### src/rtl/fft_stage_sequencer.sv
// Radix-2 DIF FFT scheduler: walks LOG2N stages of N/2 butterflies over one dual-port RAM,
// issuing read/twiddle addresses and replaying them RD_LAT cycles later as butterfly/write strobes.
module fft_stage_sequencer #(
    parameter int LOG2N  = 8,
    parameter int RD_LAT = 2
) (
    input  logic                       clk,
    input  logic                       rst,
    input  logic                       start,
    output logic                       busy,
    output logic                       done,
    output logic [$clog2(LOG2N)-1:0]   stage,
    output logic                       rd_en,
    output logic [LOG2N-1:0]           rd_addr_a,
    output logic [LOG2N-1:0]           rd_addr_b,
    output logic [LOG2N-2:0]           tw_addr,
    output logic                       bf_en,
    output logic                       wr_en,
    output logic [LOG2N-1:0]           wr_addr_a,
    output logic [LOG2N-1:0]           wr_addr_b
);

    localparam int SW = $clog2(LOG2N);
    localparam int DW = $clog2(RD_LAT + 1);

    typedef enum logic [1:0] {S_IDLE, S_RUN, S_DRAIN, S_DONE} state_t;

    state_t             state, state_n;
    logic [SW-1:0]      stage_n;
    logic [LOG2N-2:0]   k, k_n;
    logic [DW-1:0]      drain, drain_n;

    logic [LOG2N-1:0]   kext, low_mask, span_bit, base_a, tw_full;

    logic               en_pipe [RD_LAT];
    logic [LOG2N-1:0]   wa_pipe [RD_LAT];
    logic [LOG2N-1:0]   wb_pipe [RD_LAT];

    always_ff @(posedge clk or posedge rst) begin
        if (rst) begin
            state <= S_IDLE;
            stage <= '0;
            k     <= '0;
            drain <= '0;
        end else begin
            state <= state_n;
            stage <= stage_n;
            k     <= k_n;
            drain <= drain_n;
        end
    end

    always_comb begin
        state_n = state;
        stage_n = stage;
        k_n     = k;
        drain_n = drain;
        case (state)
            S_IDLE: begin
                if (start) begin
                    state_n = S_RUN;
                    stage_n = '0;
                    k_n     = '0;
                end
            end
            S_RUN: begin
                if (k == '1) begin
                    state_n = S_DRAIN;
                    drain_n = DW'(RD_LAT);
                end else begin
                    k_n = k + 1'b1;
                end
            end
            S_DRAIN: begin
                // Hold off the next stage until the last write of this one has landed
                if (drain == DW'(1)) begin
                    if (stage == SW'(LOG2N - 1)) begin
                        state_n = S_DONE;
                    end else begin
                        state_n = S_RUN;
                        stage_n = stage + 1'b1;
                        k_n     = '0;
                    end
                end else begin
                    drain_n = drain - 1'b1;
                end
            end
            S_DONE: begin
                state_n = S_IDLE;
                stage_n = '0;
            end
            default: state_n = S_IDLE;
        endcase
    end

    // Insert a 0 (leg a) or 1 (leg b) at bit p = LOG2N-1-stage of k; low bits of k scale the twiddle
    always_comb begin
        kext     = {1'b0, k};
        low_mask = '0;
        span_bit = '0;
        for (int i = 0; i < LOG2N; i++) begin
            low_mask[i] = (i + int'(stage)) < (LOG2N - 1);
            span_bit[i] = (i + int'(stage)) == (LOG2N - 1);
        end
        base_a  = ((kext & ~low_mask) << 1) | (kext & low_mask);
        tw_full = (kext & low_mask) << stage;
    end

    assign busy      = (state != S_IDLE);
    assign done      = (state == S_DONE);
    assign rd_en     = (state == S_RUN);
    assign rd_addr_a = rd_en ? base_a : '0;
    assign rd_addr_b = rd_en ? (base_a | span_bit) : '0;
    assign tw_addr   = rd_en ? tw_full[LOG2N-2:0] : '0;

    always_ff @(posedge clk or posedge rst) begin
        if (rst) begin
            for (int i = 0; i < RD_LAT; i++) begin
                en_pipe[i] <= 1'b0;
                wa_pipe[i] <= '0;
                wb_pipe[i] <= '0;
            end
        end else begin
            en_pipe[0] <= rd_en;
            wa_pipe[0] <= rd_addr_a;
            wb_pipe[0] <= rd_addr_b;
            for (int i = 1; i < RD_LAT; i++) begin
                en_pipe[i] <= en_pipe[i-1];
                wa_pipe[i] <= wa_pipe[i-1];
                wb_pipe[i] <= wb_pipe[i-1];
            end
        end
    end

    assign bf_en     = en_pipe[RD_LAT-1];
    assign wr_en     = en_pipe[RD_LAT-1];
    assign wr_addr_a = wa_pipe[RD_LAT-1];
    assign wr_addr_b = wb_pipe[RD_LAT-1];

endmodule

### config.mk
export PLATFORM = ihp-sg13g2
export DESIGN_NAME = fft_stage_sequencer
export DESIGN_NICKNAME = d
export VERILOG_FILES = /design/src/rtl/fft_stage_sequencer.sv
export SDC_FILE = /design/constraint.sdc
export NUM_CORES = 1
export LEC_CHECK = 0
export BUFFER_PORTS_ARGS = -buffer_cell sg13g2_buf_4
export CORE_MARGIN = 22
export CORE_UTILIZATION = 53
export CTS_BUF_LIST = sg13g2_buf_8
export DETAILED_ROUTE_END_ITERATION = 10
export PLACE_DENSITY_LB_ADDON = 0.25
export REMOVE_ABC_BUFFERS = 1
export SYNTH_ARGS = -nofsm -noshare
export SYNTH_HDL_FRONTEND = slang
export SYNTH_SLANG_ARGS = --single-unit
### constraint.sdc
create_clock -name clk -period 1.6 [get_ports clk]
set_input_delay 0.24 -clock clk [delete_from_list [all_inputs] [get_ports clk]]
set_output_delay 0.24 -clock clk [all_outputs]
set_load 0.02 [all_outputs]
==> results_dict.tcl, run 1 <==
set metrics [dict create \
    status "finished clean" \
    commonest_cells_after_routing_fill_and_taps_aside "sg13g2_buf_4, sg13g2_dfrbpq_1, sg13g2_buf_1" \
    syn-cell-area_um2 4170 \
    clk_transition_reported_paths_ps 30 \
    fill_cells 387 \
    initial_antenna_violation_count 0 \
    timing.critical_path.arrival_ps 1220 \
    final_hold_viol_count 0 \
    final_setup_violation_count 0 \
    worst_clock_skew_ps 3.50 \
    critPathMaxStageDelay_ps 240 \
    clkLatencyLatePin_ps 170 \
    fp.dieW_um 133 \
    fp.dieH_um 133 \
    dp.final_hpwl_um 5850 \
    place_worst_setup_slack_ps 328 \
    grt_pass1_vias 1677 \
    timing.reg2reg.worst_path_depth 4 \
    route.detailed.vias_per_inst 6.30 \
    dieArea_um2 17600 \
    postSynthRegisterBits 48 \
    power.density_cell_area_nw_per_um2 456 \
    net-switching-power_w 0.000281 \
    worstReg2RegStart "k[0]" \
    timing.rr.end "k[4]" \
    regToRegSetupSlack_ps 270 \
    number_of_max_fanout_violations_in_the_final_report 0 \
    leakagePower_nw 203 \
    rows 23 \
    detail_route.wirelength_um 7430 \
    drt-initial-drc-count 110 \
    routabilityCongestion 0.546 \
    postSynthAreaPerCell_um2 18.1 \
    vias_post_dr 1788 \
    postCtsResizedCells 0 \
    critPathLaunchType "flip-flop" \
    final_common_cell "sg13g2_buf_4" \
    fmax_ghz 0.684 \
    drtAntennaViolNets 0 \
    worst_slew_margin_rel_pct 85.4 \
    cts-buffers-inserted 9 \
    cts_hold_buf 0 \
    grt_pass1_wl_um 11500 \
    cts_setup_buffers 0 \
    worst_hold_path.num_cells 0 \
    synth_sequential_area_ratio_pct 56.3 \
    initial_core_util_pct 54.3 \
    timing.setup.tns_ps 0 \
    cpMaxStageDelayCell "sg13g2_dfrbpq_1" \
    detail_route.drc_violations 0 \
    postSynthCellCount 231 \
    min-delay-start "wb_pipe[12]" \
    wire_per_inst_um 26.2 \
    drv_slew 0 \
    cp_common_cell "sg13g2_a21oi_1" \
    layout.nets 289 \
    numClockSinks 48 \
    share_comb_of_total_power_pct 1.0 \
    overflow 0 \
    clock_tree.buffer_depth 2 \
    grt_max_degree 9 \
    grt_util_all_layers_pct 5.96 \
    cap_viol_max_count 0 \
    sequentialPowerShare_pct 69.1 \
    fraction_of_final_layout_cells_with_drive_strength_greater_than_1_pct 21.1 \
    cp_required_ps 1360 \
    ys_dominant_reg_cell "sg13g2_dfrbpq_1" \
    tightestPinTransition_ps 367 \
    switching_share_pct 12.4 \
    ys.warnings.count 1 \
    max-vdd-ir-drop_uv 4810 \
    insertedDiodeCount 0 \
    tap-cell-count 0 \
    holdCritPathClass "flip-flop to flip-flop" \
    final_worst_path_period_share_pct 91.4 \
    timing.critical_path.to_type "output pin" \
    htree_num_levels 3 \
    worst-path-max-fanout 8 \
    place.detailed.instances 275 \
    crit_path_cell_trace "buf_1, mux2_1, a21oi_1, or3_1, a21oi_1, buf_4" \
    hold-path-endpoint "wr_addr_b[4]" \
    clock_power_share_pct 29.9 \
    internal_dissipation_w 0.00198 \
    first_pass_iters 4 \
    io_buffer_count 49 \
    placeableCoreArea_um2 7680 \
    synth_cell_types 28 \
    top_level_port_count 50 \
    area_delta_synth_final_pct 18.9 \
    stdcell_count 284 \
    final.setup.worst_slack_ps 137 \
    cts_tree "done" \
    grt_setup_unrepaired "false" \
    setup.worst_path.start "stage[0]" \
    fin_crit_ps 1460 \
    clockRootBuffer "sg13g2_buf_8" \
    worstSetupPathType "flip-flop to output pin" \
]
-- sequential cells by signal (all words and copies together), names as in the netlist --
| signal | count |
|---|---|
| wb_pipe | 8 |
| state | 2 |
| bf_en | 1 |
| wr_addr_b | 8 |
| stage | 3 |
| k | 7 |
| wr_addr_a | 8 |
| drain | 2 |
| en_pipe | 1 |
| wa_pipe | 8 |
-- metrics by stage --
step	power [W]	hold WS (ps)	util, %	area (um2)
floorplan	0.00159	184	-	3810
global placement	0.00160	184	61.9	4750
detailed placement	0.00160	184	61.9	4750
CTS	0.00228	192	64.6	4960
global route	0.00232	193	64.6	4960
finish	0.00226	192	64.6	4960
-- cell usage after synthesis (all sizes together) (4+ instances only) --
| cell type | instances | area, um2 |
|---|---|---|
| a21oi | 19 | 172 |
| o21ai | 17 | 154 |
| dfrbpq | 48 | 2350 |
| and2 | 4 | 36.3 |
| nand2b | 5 | 45.4 |
| nor2 | 17 | 123 |
| nor2b | 7 | 63.5 |
| a221oi | 7 | 102 |
| inv | 10 | 54.4 |
| nand3 | 13 | 118 |
| nand2 | 10 | 72.6 |
| buf | 36 | 363 |
| nor3 | 7 | 63.5 |
| mux2 | 10 | 181 |
| nand4 | 4 | 43.5 |
-- cells by family after synthesis --
family | synth area share, %
AND/OR/NAND/NOR | 16.7
buffers and inverters | 10.0
multiplexers | 5.26
flip-flops | 56.3
AO/OA/AOI/OAI | 11.6
-- worst max path at each step --
stage / cells past startpoint / slack [ps] / to
final: 6 / 140 / tw_addr[5]
after global routing: 6 / 50 / tw_addr[5]
after CTS: 6 / 130 / tw_addr[5]
after detailed placement: 4 / 330 / k[4]
after global placement: 4 / 320 / k[4]
after floorplan: 4 / 110 / rd_addr_b[3]
-- area by class of cell --
type / count / area, um2 / area share (%)
Timing Repair Buffer: 80 / 940 / 18.9
Multi-Input combinational cell: 137 / 1400 / 28.3
Sequential cell: 48 / 2350 / 47.4
Inverter: 10 / 54.4 / 1.10
Clock buffer: 9 / 212 / 4.28
-- power by group through the flow --
stage,clock (W),sequential (W),combinational [W]
after global routing,0.000733,0.00156,0.0000260
after global placement,0,0.00158,0.0000232
final,0.000677,0.00156,0.0000229
after detailed placement,0,0.00158,0.0000236
after CTS,0.000693,0.00156,0.0000236
after floorplan,0,0.00158,0.0000128
-- critical path: cells and delay by family, from the launching register on --
family,cells,cell delay (ps)
buffers and inverters,2,330
muxes,1,170
and+or+nand+nor,1,150
AOI/OAI and AO/OA,2,150
DFF,1,240
-- layer usage --
metal / part of all wire (%) / up-vias / routed length, um / track usage, %
Metal5: 0 / - / 0 / 0
Metal4: 3.4 / 0 / 256 / 0
Metal3: 43 / 51 / 3170 / 8.85
Metal2: 54 / 803 / 4010 / 15.9
Metal1: - / 934 / - / -
Power figures use the tool's default switching activity.
==> run 2, diff against run 1 <==
--- a/config.mk
+++ b/config.mk
@@ -6,8 +6,10 @@
 export NUM_CORES = 1
 export LEC_CHECK = 0
 export BUFFER_PORTS_ARGS = -buffer_cell sg13g2_buf_4
+export CELL_PAD_IN_SITES_DETAIL_PLACEMENT = 1
+export CELL_PAD_IN_SITES_GLOBAL_PLACEMENT = 2
 export CORE_MARGIN = 22
-export CORE_UTILIZATION = 53
+export CORE_UTILIZATION = 38
 export CTS_BUF_LIST = sg13g2_buf_8
 export DETAILED_ROUTE_END_ITERATION = 10
 export PLACE_DENSITY_LB_ADDON = 0.25
==> run 2 against run 1 <==
Wire length is 11% higher. Clock skew about the same. Cell area up 0.48%. Maximum frequency about the same. Largest cell class unchanged. Critical path depth stayed put. Clock power increased by 2%. Via count is 3.2% lower. Die area up 26%. Cell count unchanged. Sequential share of layout area fell by 0.22 points.
==> results_dict.tcl, run 2 (same netlist as run 1, synthesis figures left out) <==
set metrics [dict create \
    tightestPinTransition_ps 270 \
    use_metal2_pct 13.2 \
    grt.metal3_usage_pct 8.23 \
    detail_route.wirelength_um 8230 \
    fraction_of_final_layout_cells_with_drive_strength_greater_than_1_pct 21.8 \
    grt_use_metal4_pct 0 \
    initial_antenna_violation_count 0 \
    first_pass_iters 4 \
    cts_setup_buffers 0 \
    critPathLaunchType "flip-flop" \
    timing.critical_path.arrival_ps 1220 \
    leakagePower_nw 366 \
    wire_per_inst_um 29.0 \
    timing.critical_path.to_type "output pin" \
    worst_clock_skew_ps 3.21 \
    max-vdd-ir-drop_uv 3160 \
    vias_post_dr 1730 \
    cp_required_ps 1360 \
    placeableCoreArea_um2 10700 \
    fmax_ghz 0.684 \
    cts_tree "done" \
    grt_util_all_layers_pct 5.20 \
    grt_pass1_wl_um 12600 \
    dp.final_hpwl_um 6570 \
    final_worst_path_period_share_pct 91.4 \
    regToRegSetupSlack_ps 350 \
    area_delta_synth_final_pct 19.5 \
    dr_wl_metal4_um 21 \
    grt_setup_unrepaired "false" \
    final_hold_viol_count 0 \
    fill_cells 713 \
    fp.dieH_um 149 \
    numClockSinks 48 \
    route.detailed.vias_per_inst 6.09 \
    number_of_max_fanout_violations_in_the_final_report 0 \
    initial_core_util_pct 39.1 \
    worst-path-max-fanout 8 \
    clock_tree.buffer_depth 2 \
    drv_slew 0 \
    clkLatencyLatePin_ps 170 \
    fin_crit_ps 1460 \
    cap_viol_max_count 0 \
    fp.dieW_um 149 \
    power.density_cell_area_nw_per_um2 456 \
    grt_pass1_vias 1840 \
    timing.setup.tns_ps 0 \
    drt-initial-drc-count 110 \
    drtAntennaViolNets 0 \
    status "finished clean" \
    layout.nets 289 \
    final_common_cell "sg13g2_buf_4" \
    worst_slew_margin_rel_pct 89.2 \
    rows 27 \
    worstSetupPathType "flip-flop to output pin" \
    commonest_cells_after_routing_fill_and_taps_aside "sg13g2_buf_4, sg13g2_dfrbpq_1, sg13g2_buf_1" \
    design_power_total_w 0.00227 \
    io_buffer_count 49 \
    routabilityCongestion 0.505 \
    grt_busiest_layer "Metal2" \
    top_level_port_count 50 \
    holdCritPathClass "flip-flop to flip-flop" \
    insertedDiodeCount 0 \
    overflow 0 \
    final_setup_violation_count 0 \
    htree_num_levels 3 \
    wl_metal2_um 4560 \
    grt_max_degree 9 \
    tap-cell-count 0 \
    clockRootBuffer "sg13g2_buf_8" \
    metal3_length_um 3650 \
    clk_transition_reported_paths_ps 30 \
    detail_route.drc_violations 0 \
    cts-buffers-inserted 9 \
    dieArea_um2 22100 \
]
[run 2: cell types whose count changed in the layout (fill, tap and decap cells not counted)]
cell / before / now
sg13g2_buf_1: 29 / 27
sg13g2_buf_4: 49 / 50
sg13g2_buf_8: 9 / 10
[run 2: timing repair]
item,CTS,global route
resized for setup,0,1
setup endpoints to repair,0,1
hold buffers,0,0
[run 2: per-stage QoR]
| stage | util, % | instance area [um2] | cells | hold slack, ps | setup slack, ps |
|---|---|---|---|---|---|
| 6_report | 46.7 | 4990 | 284 | 192 | 138 |
| 5_1_grt | 46.7 | 4990 | 284 | 193 | 22.4 |
| 4_1_cts | 46.7 | 4980 | 284 | 193 | 106 |
| 3_5_place_dp | 44.7 | 4770 | 275 | 185 | 300 |
| 3_3_place_gp | 44.7 | 4770 | 275 | 184 | 321 |
| 2_1_floorplan | - | 3810 | 195 | 184 | 111 |
[run 2: path summary, 6_finish.rpt]
| path | startpoint | end | cells after the start |
|---|---|---|---|
| max | stage[1] | rd_addr_b[1] | 6 |
| min | wb_pipe[8] | wr_addr_b[0] | 0 |
| max reg2reg | stage[2] | k[3] | 6 |
| min reg2reg | wb_pipe[8] | wr_addr_b[0] | 0 |
| max in group asynchronous | rst | wa_pipe[10] | 4 |
| min in group asynchronous | rst | wr_addr_a[4] | 2 |
[run 2: critical path, cell delays in order, from the launching register on]
cell	delay [ps]
sg13g2_dfrbpq_1	270
sg13g2_buf_8	130
sg13g2_buf_1	160
sg13g2_nand4_1	140
sg13g2_a21oi_1	130
sg13g2_or2_1	120
sg13g2_buf_4	100
[run 2: area by class of cell]
cell class,count,area (um2),area share [%]
Sequential cell,48,2350,47.2
Multi-Input combinational cell,137,1400,28.2
Timing Repair Buffer,80,963,19.3
Clock buffer,9,212,4.26
Inverter,10,54.4,1.09
[run 2: power breakdown]
| group | internal [W] | switching (W) | total, W |
|---|---|---|---|
| Sequential | 0.00156 | 0 | 0.00156 |
| Combinational | 0.00000583 | 0.0000175 | 0.0000233 |
| Clock | 0.000413 | 0.000275 | 0.000688 |
[run 2: layer usage]
metal	share of wire (%)	up-vias
Metal5	0	-
Metal4	0.26	0
Metal3	44	8
Metal2	55	795
Metal1	-	927
==> run 3, diff against run 2 <==
--- a/config.mk
+++ b/config.mk
@@ -5,13 +5,13 @@
 export SDC_FILE = /design/constraint.sdc
 export NUM_CORES = 1
 export LEC_CHECK = 0
-export BUFFER_PORTS_ARGS = -buffer_cell sg13g2_buf_4
 export CELL_PAD_IN_SITES_DETAIL_PLACEMENT = 1
 export CELL_PAD_IN_SITES_GLOBAL_PLACEMENT = 2
 export CORE_MARGIN = 22
-export CORE_UTILIZATION = 38
+export CORE_UTILIZATION = 42
 export CTS_BUF_LIST = sg13g2_buf_8
 export DETAILED_ROUTE_END_ITERATION = 10
+export DONT_BUFFER_PORTS = 1
 export PLACE_DENSITY_LB_ADDON = 0.25
 export REMOVE_ABC_BUFFERS = 1
 export SYNTH_ARGS = -nofsm -noshare
==> run 3 against run 2 <==
Wire length is 0.56% higher. Cell area fell by 13%. Sequential cell count unchanged. Total power about the same. Critical path type unchanged. Global-route usage increased by 0.56 points. Register-to-register slack got worse by 120 ps. Sequential power barely moved. Worst hold slack about the same. Clock power about the same. Largest power group unchanged. Via count down 3.2%.
==> results_dict.tcl, run 3 (same netlist as run 1, synthesis figures left out) <==
set metrics [dict create \
    final_common_cell "sg13g2_dfrbpq_1" \
    wire_per_inst_um 33.5 \
    timing.setup.tns_ps 0 \
    status "finished clean" \
    clk_transition_reported_paths_ps 30 \
    drtAntennaViolNets 0 \
    fmax_ghz 0.689 \
    insertedDiodeCount 0 \
    number_of_max_fanout_violations_in_the_final_report 0 \
    final.setup.worst_slack_ps 149 \
    clock_tree.buffer_depth 2 \
    io_buffer_count 0 \
    timing.critical_path.arrival_ps 1210 \
    placeableCoreArea_um2 9770 \
    post_dp_cell_area_um2 4130 \
    worst_clock_skew_ps 2.92 \
    max-vdd-ir-drop_uv 3410 \
    detail_route.wirelength_um 8270 \
    cts_setup_buffers 0 \
    worst-path-max-fanout 7 \
    routabilityCongestion 0.478 \
    timing.hold.ws_ps 192 \
    timing.critical_path.to_type "output pin" \
    critPathLaunchType "flip-flop" \
    final_worst_path_period_share_pct 90.7 \
    numClockSinks 48 \
    detail_route.drc_violations 0 \
    critical-path-top-delay-family "buffers and inverters" \
    power.density_cell_area_nw_per_um2 523 \
    tap-cell-count 0 \
    drv_slew 0 \
    fill_cells 668 \
    grt_pass1_vias 1709 \
    initial_antenna_violation_count 0 \
    cpMaxStageDelayCell "sg13g2_dfrbpq_1" \
    rows 26 \
    route.detailed.vias_per_inst 6.78 \
    worstPathBufferInverterCount 2 \
    area_delta_synth_final_pct 4.04 \
    final_hold_viol_count 0 \
    grt_max_degree 9 \
    fp.dieW_um 144 \
    holdCritPathClass "flip-flop to flip-flop" \
    fin_crit_ps 1450 \
    cp_required_ps 1360 \
    worst_slew_margin_rel_pct 84.9 \
    fraction_of_final_layout_cells_with_drive_strength_greater_than_1_pct 4.86 \
    htree_num_levels 3 \
    grt_pass1_wl_um 12600 \
    initial_core_util_pct 42.7 \
    grt_setup_unrepaired "false" \
    tightestPinTransition_ps 378 \
    worstSetupPathType "flip-flop to output pin" \
    dp.final_hpwl_um 6660 \
    cts_tree "done" \
    fp.dieH_um 144 \
    overflow 0 \
    leakagePower_nw 337 \
    top_level_port_count 50 \
    layout.nets 252 \
    commonest_cells_after_routing_fill_and_taps_aside "sg13g2_dfrbpq_1, sg13g2_buf_1, sg13g2_a21oi_1" \
    grt_util_all_layers_pct 5.76 \
    final_setup_violation_count 0 \
    cap_viol_max_count 0 \
    dieArea_um2 20600 \
    crit_path_cell_trace "buf_1, inv_1, nor2_1, a21o_1" \
    first_pass_iters 4 \
    critPathMaxStageDelay_ps 220 \
    place_worst_setup_slack_ps 258 \
    post-route-cell-area_um2 4340 \
    cts-buffers-inserted 9 \
    drt-initial-drc-count 101 \
    clockRootBuffer "sg13g2_buf_8" \
    layout.core_utilization_pct 44.5 \
    clkLatencyLatePin_ps 170 \
    vias_post_dr 1675 \
]
## run 3: changes by cell type in the layout (fill, tap and decap cells not counted), sizes merged
cell | previous run | this run
buf | 89 | 52
## run 3: through the flow
step           std cells  total power [W]
2_1_floorplan        195          0.00159
3_3_place_gp         238          0.00160
3_5_place_dp         238          0.00160
4_1_cts              247          0.00229
5_1_grt              247          0.00233
6_report             247          0.00227
## run 3: layer usage
layer	GRT usage (%)	share of wire [%]	wire, um
Metal5	0	0	0
Metal4	0	1.7	141
Metal3	8.15	41	3390
Metal2	15.9	57	4750
## run 3: worst register-to-register path: cells and delay by family (launching register included)
kind	cells	stage delay [ps]
AOI/OAI and AO/OA	2	610
and+or+nand+nor	1	250
DFF	1	230
muxes	1	180
## run 3: cell type report
cell class	count	area, um2	area share (%)
Sequential cell	48	2350	54.2
Multi-Input combinational cell	137	1410	32.4
Timing Repair Buffer	43	316	7.27
Clock buffer	9	212	4.89
Inverter	10	54.4	1.25
## run 3: worst paths after layout
check | startpoint | endpoint | slack, ps | depth (start not counted)
hold reg to reg | wa_pipe[12] | wr_addr_a[4] | 190 | 0
min in group asynchronous | rst | wa_pipe[13] | 440 | 2
setup reg to reg | k[0] | k[4] | 230 | 4
hold / removal | wa_pipe[12] | wr_addr_a[4] | 190 | 0
max in group asynchronous | rst | stage[1] | 850 | 3
setup / recovery | stage[1] | rd_addr_b[4] | 150 | 4
## run 3: repair_timing
action	in CTS	in global routing
hold buffers	0	0
gates resized for setup	0	1
setup endpoints to repair	0	1
## run 3: power breakdown
group / internal (W) / switching (W)
logic: 0.00000473 / 0.0000175
registers: 0.00156 / 0
clock network: 0.000413 / 0.000274
total: 0.00198 / 0.000292
